`config.mk`:
```
export PLATFORM = ihp-sg13g2
export DESIGN_NAME = instr_fetch_unit
export DESIGN_NICKNAME = d
export VERILOG_FILES = /design/src/rtl/instr_fetch_unit.sv
export SDC_FILE = /design/constraint.sdc
export NUM_CORES = 1
export LEC_CHECK = 0
export BUFFER_PORTS_ARGS = -buffer_cell sg13g2_buf_2
export CORE_UTILIZATION = 48
export DETAILED_ROUTE_END_ITERATION = 7
export PLACE_DENSITY = 0.82
export SETUP_SLACK_MARGIN = 0.1
export SYNTH_ARGS = -nofsm -noshare
export SYNTH_HDL_FRONTEND = slang
export SYNTH_SLANG_ARGS = --single-unit
```
`constraint.sdc`:
```
create_clock -name CLK -period 1.3 [get_ports CLK]
set_clock_uncertainty 0.2 [all_clocks]
set_input_delay 0.26 -clock CLK [delete_from_list [all_inputs] [get_ports CLK]]
set_output_delay 0.26 -clock CLK [all_outputs]
set_load 0.05 [all_outputs]
```
`src/rtl/instr_fetch_unit.sv`:
```
// ---------------------------------------------------------------------------------------------
// instr_fetch_unit
//
// Initiator side of the instruction-memory path. Reads a 16-bit instruction as two consecutive
// bytes starting at PC (low byte first), assembles it, and presents it to the decode stage
// under a valid/ready handshake. Owns the program counter, which advances by one for every
// byte fetched and can be loaded for jumps.
//
// Ports
//   CLK      in   1          clock, all state updates on the rising edge
//   RST_N    in   1          asynchronous active-low reset
//   Start    in   1          fetch request (level), sampled in IDLE and HOLD
//   PCLoad   in   1          load PC from PCIn; aborts any fetch in progress
//   PCIn     in   ADDR_W     jump target for PCLoad
//   MemAddr  out  ADDR_W     memory read address (always the current PC)
//   MemRd    out  1          memory read request, high while reading either byte
//   MemAck   in   1          MemData is valid this cycle
//   MemData  in   DATA_W     memory read data
//   IRout    out  2*DATA_W   assembled instruction {byte@PC+1, byte@PC}
//   IRValid  out  1          IRout holds a complete instruction
//   IRReady  in   1          decoder takes IRout this cycle
//   PCOut    out  ADDR_W     current PC
//   Busy     out  1          fetch in progress (reading either byte)
// ---------------------------------------------------------------------------------------------
module instr_fetch_unit #(
    parameter int unsigned       ADDR_W   = 8,
    parameter int unsigned       DATA_W   = 8,
    parameter logic [ADDR_W-1:0] RESET_PC = '0
) (
    input  logic                CLK,
    input  logic                RST_N,
    input  logic                Start,
    input  logic                PCLoad,
    input  logic [ADDR_W-1:0]   PCIn,
    output logic [ADDR_W-1:0]   MemAddr,
    output logic                MemRd,
    input  logic                MemAck,
    input  logic [DATA_W-1:0]   MemData,
    output logic [2*DATA_W-1:0] IRout,
    output logic                IRValid,
    input  logic                IRReady,
    output logic [ADDR_W-1:0]   PCOut,
    output logic                Busy
);

    localparam logic [1:0] IDLE  = 2'd0;
    localparam logic [1:0] RD_LO = 2'd1;
    localparam logic [1:0] RD_HI = 2'd2;
    localparam logic [1:0] HOLD  = 2'd3;

    logic [1:0]          state_q, state_d;
    logic [ADDR_W-1:0]   pc_q, pc_d;
    logic [2*DATA_W-1:0] ir_q, ir_d;
    logic [ADDR_W-1:0]   pc_inc;

    // Modulo 2^ADDR_W: a fetch starting at the top address wraps to zero for its high byte.
    assign pc_inc = pc_q + ADDR_W'(1);

    // -----------------------------------------------------------------------------------------
    // Next-state logic
    // -----------------------------------------------------------------------------------------
    always_comb begin
        state_d = state_q;
        pc_d    = pc_q;
        ir_d    = ir_q;

        if (PCLoad) begin
            // A jump wins over everything: any byte arriving this cycle is dropped without
            // advancing PC, Start is not looked at, and a held instruction is treated as
            // consumed. The fetch FSM restarts from IDLE at the new PC.
            pc_d    = PCIn;
            state_d = IDLE;
        end else begin
            unique case (state_q)
                IDLE: begin
                    if (Start) begin
                        state_d = RD_LO;
                    end
                end

                RD_LO: begin
                    if (MemAck) begin
                        ir_d[DATA_W-1:0] = MemData;
                        pc_d             = pc_inc;
                        state_d          = RD_HI;
                    end
                end

                RD_HI: begin
                    if (MemAck) begin
                        ir_d[2*DATA_W-1:DATA_W] = MemData;
                        pc_d                    = pc_inc;
                        state_d                 = HOLD;
                    end
                end

                HOLD: begin
                    // IRout stays frozen until the decoder takes it; with Start still high
                    // the next fetch begins immediately (back-to-back).
                    if (IRReady) begin
                        state_d = Start ? RD_LO : IDLE;
                    end
                end

                default: begin
                    state_d = IDLE;
                end
            endcase
        end
    end

    // -----------------------------------------------------------------------------------------
    // State registers
    // -----------------------------------------------------------------------------------------
    always_ff @(posedge CLK or negedge RST_N) begin
        if (!RST_N) begin
            state_q <= IDLE;
            pc_q    <= RESET_PC;
            ir_q    <= '0;
        end else begin
            state_q <= state_d;
            pc_q    <= pc_d;
            ir_q    <= ir_d;
        end
    end

    // -----------------------------------------------------------------------------------------
    // Outputs: all decoded straight from registered state so that an asynchronous reset is
    // visible on every output without waiting for a clock edge.
    // -----------------------------------------------------------------------------------------
    always_comb begin
        MemAddr = pc_q;
        PCOut   = pc_q;
        IRout   = ir_q;
        MemRd   = (state_q == RD_LO) || (state_q == RD_HI);
        Busy    = MemRd;
        IRValid = (state_q == HOLD);
    end

endmodule

```
* Word-level counts from Yosys, hierarchy flattened
Index checks and enable logic that the tools add are counted.
** Operators by class
- Reduce and logical (&&, ||, !) cells :: 9
- Equal/unequal tests :: 7
- Bitwise logic cells :: 1
- Multiplexer cells :: 10
- Add/sub/neg operators :: 1
** Operators by type and width (number)
- $mux W8 :: 3
- $mux W2 :: 5
- $ne A3 B3 Y1 const B :: 3
- $add A8 B1 Y8 const B :: 1
- $pmux W2 S4 :: 1
- $reduce_and A3 Y1 :: 2
- $eq A2 B2 Y1 const B :: 2
- $reduce_and A4 Y1 :: 1
- $reduce_bool A2 Y1 :: 2
- $ne A3 B2 Y1 const B :: 1
- $eq A2 B1 Y1 const B :: 1
- $logic_not A2 Y1 :: 1
- $reduce_and A2 Y1 :: 1
- $reduce_or A2 Y1 :: 1
- $logic_or A1 B1 Y1 :: 1
- $mux W1 :: 1
- $not A1 Y1 :: 1
** Word-level totals
- Register bits :: 26
- Output and inout bits :: 35
- Logic and storage cells :: 32
- Input bits :: 22

* Longest topological paths before layout
Gate-level depths: netlist of the first run.
- Word-level depth :: 4
- Mapped depth :: 6
- Gate-level depth less buffers :: 5

* Worst setup path before layout of the first run
OpenSTA, ideal clock, no wires.
- Path type :: register to output
- Start :: reg state_q[1]
- End :: out MemRd
- Data required time :: 0.840 ns
- Path buffers :: 2
- Data arrival time :: 0.810 ns
- Slack :: 0.030 ns
- Cell stages (with the launch flop) :: 5
- Cell sequence :: dfrbpq_1 buf_8 xnor2_1 inv_2 buf_1
** Between the ends
- Cells in the longest elaborated chain, start to end :: 2
- Elaborated cells on any way between the ends :: 3
- Those cells by class :: 2 x eq/ne; 1 x reduce/logical
** RTL lines
- start, declared :: RTL line 51 : logic [1:0] state_q, state_d;
- start signal, assigned :: RTL line 121 : state_q <= state_d;
- $eq A2 B1 Y1 or $eq A2 B2 Y1 (tied branches) :: RTL line 135 : MemRd = (state_q == RD_LO) || (state_q == RD_HI);
- $logic_or A1 B1 Y1 (*) :: RTL line 135
- end, declared :: RTL line 36 : output logic MemRd,
Mark *: on every way between the ends. The rest lies on a longest branch, timed or not.

* Worst setup path after layout of the first run
- Start :: reg state_q[1]
- End :: out Busy
** Between the ends
- Cells in the longest elaborated chain, start to end :: 2
- Elaborated cells on any way between the ends :: 3
- Those cells by class :: 2 x eq/ne; 1 x reduce/logical
** RTL lines
- $eq A2 B1 Y1 or $eq A2 B2 Y1 (tied branches) :: RTL line 135
- $logic_or A1 B1 Y1 (*) :: RTL line 135
- end, declared :: RTL line 43 : output logic Busy
Marked as above.

==> out/qor.csv, run 1 <==
metric,value,unit
Max clock buf depth,2,
P_leak,108.9,nW
Synth Cell Area,2241,µm²
Top Metal Used,Metal4,
post-synth top area cell,dfrbpq_1,
Port Buffers,56,
fraction of layout instances using a drive strength above 1,0.4011,
Cells after Synth,114,
min Tclk post-route,1.223,ns
DR vias/cell,5.544,
pre-CTS WS,-0.007558,ns
PwrDens,830.6,nW/µm²
startpoint types,flip-flop,
RSZ-0062 raised after global routing,yes,
Worst Tran Pin Value,0.2300,ns
buffers plus inverters on the worst setup path,2,
DRC viols,0,
flop2flop setup slack,0.09,ns
Worst-Skew Late Latency,0.21,ns
Yosys warning count,1,
Tapcells,0,
vias in the first global route,1113,
Final Max Slew Viols,0,
Vias,1009,
"Net Count, Synth",136,
aggregate routed wire length,4939,µm
final antenna-violating net count,0,
Final period util,0.9406,
Metal2 Wirelength,2548,µm
Final Hold Vio Count,0,
max-fanout violation count,0,
H-Tree Level Count,2,
Hold Crit Class,input pin to flip-flop,
final hold slack,0.008194,ns
required time of the critical path,0.84,ns
critical path launch point,state_q[1]$_DFFE_PN0P_,
Total GRT Usage,0.06695,
FF-to-FF path depth,5,
crit path kind,flip-flop to output port,
CP top delay family,flip-flops,
Std-Cell Core Area,4349,µm²
Peak supply drop,2.714,mV
status,finished clean,
Post-synth top cells,"26 x dfrbpq_1, 16 x mux2_1, 13 x nand2_1",
Placer Congestion,0.5694,
Overall Power,2.458,mW
Worst EP arrival,0.76,ns
hold-critical path depth,3,
Avg WL per Cell,27.14,µm
CTS sink count,26,
total of max-cap violations,0,
Post-synth top flop,dfrbpq_1,
Die Height,103.3,µm
"Seq/Total Area, Yosys",0.5684,
die area,10680,µm²
Clock Tree Root,buf_2,
iteration count of the initial detailed-routing pass,4,
row count,17,
Ports,57,
Netlist cell types,23,
WL Metal4,53,µm
Final Core Density,0.6804,
largest net degree at the start of global routing,9,
"critical path, cell by cell",xnor2_1 > inv_4 > buf_8,
dpl hpwl,4016,µm
"Slowest-stage cell, CP",dfrbpq_2,
Antenna Cells,0,
dominant cell by count in the synthesized netlist,dfrbpq_1,
max incr delay on CP,0.22,ns
Worst path depth,3,
register bit count reported by yosys,26,
area delta synth->final,32.06,%
Peak Freq,0.8178,GHz
"Clk pin slew, worst setup/hold paths",0.08,ns
min-delay src,PCIn[2],
R2R Path End,MemAddr[6]$_DFFE_PN0P_,
Max-slew headroom,0.9083,
total grt overflow,0,
first-pass GRT wire length,7581,µm
reg2reg start,state_q[1]$_DFFE_PN0P_,
TritonCTS clock tree,built,
Worst setup EP type,output port,
Hold Path Sink,MemAddr[2]$_DFFE_PN0P_,
Horiz. Die Dim,103.3,µm
nets@finish,203,
CTS Buf Count,5,
routed length on Metal3,2337,µm
"top cells by area, synth","dfrbpq_1 57%, mux2_1 13%, nand2_1 4.2%",
syn_area_per_cell,19.66,µm²
Initial DRC Count,42,
setup ws final,0.07717,ns
initial antenna violation count,0,
starting density of the core,0.5152,
Critical Path Fanout Max,3,
Final Setup Violations,0,
share of the synthesized area in the top cell type,0.5684,
==> area by class of cell <==
| class | count | area [µm²] |
|---|---|---|
| Clock buffer | 6 | 52.62 |
| Multi-Input combinational cell | 71 | 856.4 |
| Sequential cell | 26 | 1279 |
| Clock inverter | 2 | 10.89 |
| Timing Repair Buffer | 74 | 738.5 |
| Fill cell | 207 | 1390 |
| Inverter | 3 | 21.77 |
==> per-stage QoR <==
stage	setup TNS [ns]	area, µm²	std cells
2_1_floorplan	0	2248	114
3_3_place_gp	0	2705	166
3_5_place_dp	-0.02070	2705	166
4_1_cts	0	2914	181
5_1_grt	0	2959	182
6_report	0	2959	182
==> layer usage <==
layer | up-vias | GRT usage
Metal1 | 533 | -
Metal2 | 461 | 0.1692
Metal3 | 15 | 0.1066
Metal4 | 0 | 0
Metal5 | - | 0
==> timing repair <==
action                                 4_1_cts  5_1_grt
pin swaps                                    1        2
hold buffers                                 3        1
endpoints found under the hold margin        3        1
resized for setup                           10        5
setup buffers                                4        0
setup endpoints to repair                   14       19
==> where the power goes <==
group | switching [mW] | internal [mW] | total, mW
logic | 0.528 | 0.272 | 0.800
clock network | 0.164 | 0.0905 | 0.254
registers | 0.0814 | 1.32 | 1.40
total | 0.773 | 1.69 | 2.46
==> tightest hold or removal path: cells and delay by family <==
family,cells,cell delay [ns]
and+or+nand+nor,1,0.04
buffers and inverters,1,0.06
AOI/OAI and AO/OA,1,0.04
==> cell usage in the layout (no fill, tap or decap), types with 2 or more instances in the layout <==
master         instances
buf_8                  4
xor2_1                 3
a21oi_1                2
nand3_1                3
nand2_2                2
nor2b_1                4
dfrbpq_2               3
buf_2                 60
dfrbpq_1              23
inv_1                  4
nor4_2                 2
nor2_1                 4
mux2_1                16
xnor2_1                6
nand2_1               11
a22oi_1                3
o21ai_1                8
buf_1                 12
dlygate4sd3_1          4
==> registers in the layout, indices dropped and copies added (netlist names) <==
signal and count:
MemAddr 8, IRout 16, state_q 2
==> how the worst max path moves through the flow <==
| stage | to | slack (ns) |
|---|---|---|
| 2_1_floorplan | MemRd | 0.1 |
| 3_3_place_gp | IRout[0]$_DFFE_PN0P_ | 0.04 |
| 3_5_place_dp | IRout[6]$_DFFE_PN0P_ | -0.008 |
| 4_1_cts | MemAddr[5]$_DFFE_PN0P_ | 0.08 |
| 5_1_grt | Busy | 0.008 |
| 6_report | Busy | 0.08 |
==> logic make-up after synthesis <==
logic type / share of synthesized area
AND/OR/NAND/NOR: 0.1255
XOR/XNOR: 0.05830
multiplexers: 0.1296
flip-flops: 0.5684
AO/OA/AOI/OAI: 0.05501
buffers and inverters: 0.06316
No activity file was read; power rests on OpenSTA's default activity.
==> run 2, diff against run 1 <==
CORE_MARGIN = 18   (was unset)
CORE_UTILIZATION = 44   (was 48)
PLACE_DENSITY = 0.79   (was 0.82)
clock period = 1 ns   (was 1.3 ns; I/O delays follow)
==> run 2 against run 1 <==
Compared with the run above: the run now ends with negative setup slack unresolved; highest routed layer unchanged; sequential share of layout area decreased by 13 points; critical path depth increased by 3; sequential cell count unchanged; die area increased by 8.0%; combinational power increased by 120%.
==> out/qor.csv, run 2 (same netlist as run 1, synthesis figures left out) <==
metric,value,unit,change
row count,18,,+1
first-pass GRT wire length,9324,µm,+23%
required time of the critical path,0.87,ns,+0.03 ns
Final period util,1.206,,
Metal2 Wirelength,3556,µm,+40%
setup ws final,-0.2058,ns,-0.2830 ns
Hold Crit Class,input pin to flip-flop,,
min Tclk post-route,1.206,ns,
sw frac,0.2883,,-0.02603
Final Setup Violations,28,,+28
Reg power frac,0.465,,-0.106
crit path kind,flip-flop to flip-flop,,
Total GRT Usage,0.07662,,+0.009664
iteration count of the initial detailed-routing pass,4,,unchanged
area delta synth->final,92.87,%,
buffers plus inverters on the worst setup path,2,,unchanged
TritonCTS clock tree,built,,
"Slowest-stage cell, CP",dfrbpq_2,,
Peak supply drop,5.030,mV,+85%
PwrDens,955.9,nW/µm²,+15%
aggregate routed wire length,6514,µm,+32%
Final Hold Vio Count,0,,unchanged
"commonest non-fill, non-tap cell in the layout",buf_1,,
Die Height,107.4,µm,+3.9%
Clock Tree Root,buf_4,,
Final Max Slew Viols,0,,unchanged
Peak Freq,0.8293,GHz,
Initial DRC Count,86,,+100%
Comb power frac,0.430,,+0.104
starting density of the core,0.4636,,-0.05164
"critical path, cell by cell",xnor2_1 > buf_2 > buf_8 > nor2_2 > xnor2_1 > o21ai_1,,
Port Buffers,56,,unchanged
final antenna-violating net count,0,,unchanged
Worst-Skew Late Latency,0.20,ns,about the same
Max-slew headroom,0.9193,,+0.01103
fillcell total,113,,-45%
total of max-cap violations,0,,unchanged
Net Sw Power,1.191,mW,+54%
total grt overflow,0,,unchanged
nets@finish,254,,+25%
max FFs per register,16,,unchanged
final hold slack,0.009382,ns,+0.001187 ns
Std-Cell Core Area,4834,µm²,+11%
WL Metal4,292,µm,+450%
Clk network pwr share,0.105,,+0.002
Vias,1248,,+24%
Critical Path Fanout Max,4,,+1
P_leak,99.02,nW,-9.0%
failing checks,negative setup slack,,
Tapcells,0,,unchanged
Ports,57,,unchanged
die area,11530,µm²,+8.0%
Placer Congestion,0.5551,,-2.5%
max incr delay on CP,0.20,ns,-0.02 ns
internal power,2.940,mW,+74%
Critical Path Most Common Cell,xnor2_1,,
vias in the first global route,1270,,+14%
H-Tree Level Count,2,,unchanged
dpl hpwl,3988,µm,-0.70%
startpoint types,flip-flop,,
Worst EP arrival,1.07,ns,+0.31 ns
max-fanout violation count,0,,unchanged
RSZ-0062 raised after global routing,yes,,
Worst Tran Pin Value,0.2024,ns,-0.02765 ns
Max clock buf depth,2,,unchanged
Avg WL per Cell,27.96,µm,+3.0%
initial antenna violation count,0,,unchanged
Horiz. Die Dim,107.4,µm,+3.9%
Overall Power,4.131,mW,+68%
CTS Buf Count,5,,unchanged
largest net degree at the start of global routing,9,,unchanged
Antenna Cells,0,,unchanged
Worst setup EP type,flip-flop,,
CTS sink count,26,,unchanged
status,finished with violations,,
DR vias/cell,5.356,,-3.4%
fraction of layout instances using a drive strength above 1,0.4893,,+0.08817
most frequent cells in the layout,"39 x buf_1, 34 x buf_8, 29 x buf_2",,
CP top delay family,XOR/XNOR gates,,
routed length on Metal3,2665,µm,+14%
DRC viols,0,,unchanged
"Clk pin slew, worst setup/hold paths",0.05,ns,-0.03 ns
-- run 2: what timing repair did --
item | in CTS | in global routing
hold buffers | 9 | 2
setup buffers | 15 | 17
endpoints found under the setup margin | 61 | 61
endpoints found under the hold margin | 10 | 2
gates resized for setup | 115 | 7
pin swaps | 6 | 10
-- run 2: per-layer routing --
layer   vias to the layer above  share of wire  GRT usage
Metal5                        -              0          0
Metal4                        0          0.045   0.004259
Metal3                       36           0.41     0.1113
Metal2                      574           0.55     0.2027
Metal1                      638              -          -
-- run 2: metrics by stage --
| step | setup WS [ns] | std cells | util | instance area, µm² | TNS (ns) |
|---|---|---|---|---|---|
| after global placement | -0.09674 | 182 | 0.5946 | 2874 | -1.643 |
| after CTS | -0.1528 | 214 | 0.8491 | 4104 | -2.026 |
| after detailed placement | -0.1276 | 182 | 0.5946 | 2874 | -2.244 |
| after floorplan | -0.1623 | 114 | - | 2324 | -1.059 |
| after global routing | -0.2375 | 233 | 0.8941 | 4322 | -4.876 |
| final | -0.2058 | 233 | 0.8941 | 4322 | -3.552 |
-- run 2: cell type report --
type,instances,area (µm²),share of cell area
timing repair buffer,125,2018,0.4668
clock inverter,2,10.89,0.002519
sequential,26,1315,0.3044
clock buffer,6,79.83,0.01847
inverter,3,21.77,0.005038
multi-input combinational,71,876.4,0.2028
-- run 2: worst paths after layout --
| path | startpoint | depth (start not counted) | endpoint | slack (ns) |
|---|---|---|---|---|
| hold / removal | MemData[5] | 2 | IRout[13]$_DFFE_PN0P_ | 0.009 |
| hold reg to reg | IRout[8]$_DFFE_PN0P_ | 1 | IRout[8]$_DFFE_PN0P_ | 0.15 |
| setup / recovery | state_q[1]$_DFFE_PN0P_ | 6 | MemAddr[3]$_DFFE_PN0P_ | -0.21 |
| min in group asynchronous | RST_N | 1 | IRout[15]$_DFFE_PN0P_ | 0.06 |
| max in group asynchronous | RST_N | 2 | IRout[5]$_DFFE_PN0P_ | 0.33 |
| setup reg to reg | state_q[1]$_DFFE_PN0P_ | 6 | MemAddr[3]$_DFFE_PN0P_ | -0.21 |
-- run 2: worst reg2reg max path, stage by stage (launching register included) --
cell      delay (ns)
dfrbpq_2        0.20
xnor2_1         0.18
buf_2           0.17
buf_8           0.09
nor2_2          0.03
xnor2_1         0.11
o21ai_1         0.09
-- run 2: power groups by stage --
stage                     registers [mW]  logic [mW]  clock network, mW
after floorplan                     2.24       0.306                  0
after global placement              1.83        1.02                  0
after detailed placement            1.85        1.03                  0
after CTS                           1.92        1.62              0.434
after global routing                1.93        1.85              0.477
final                               1.92        1.78              0.435
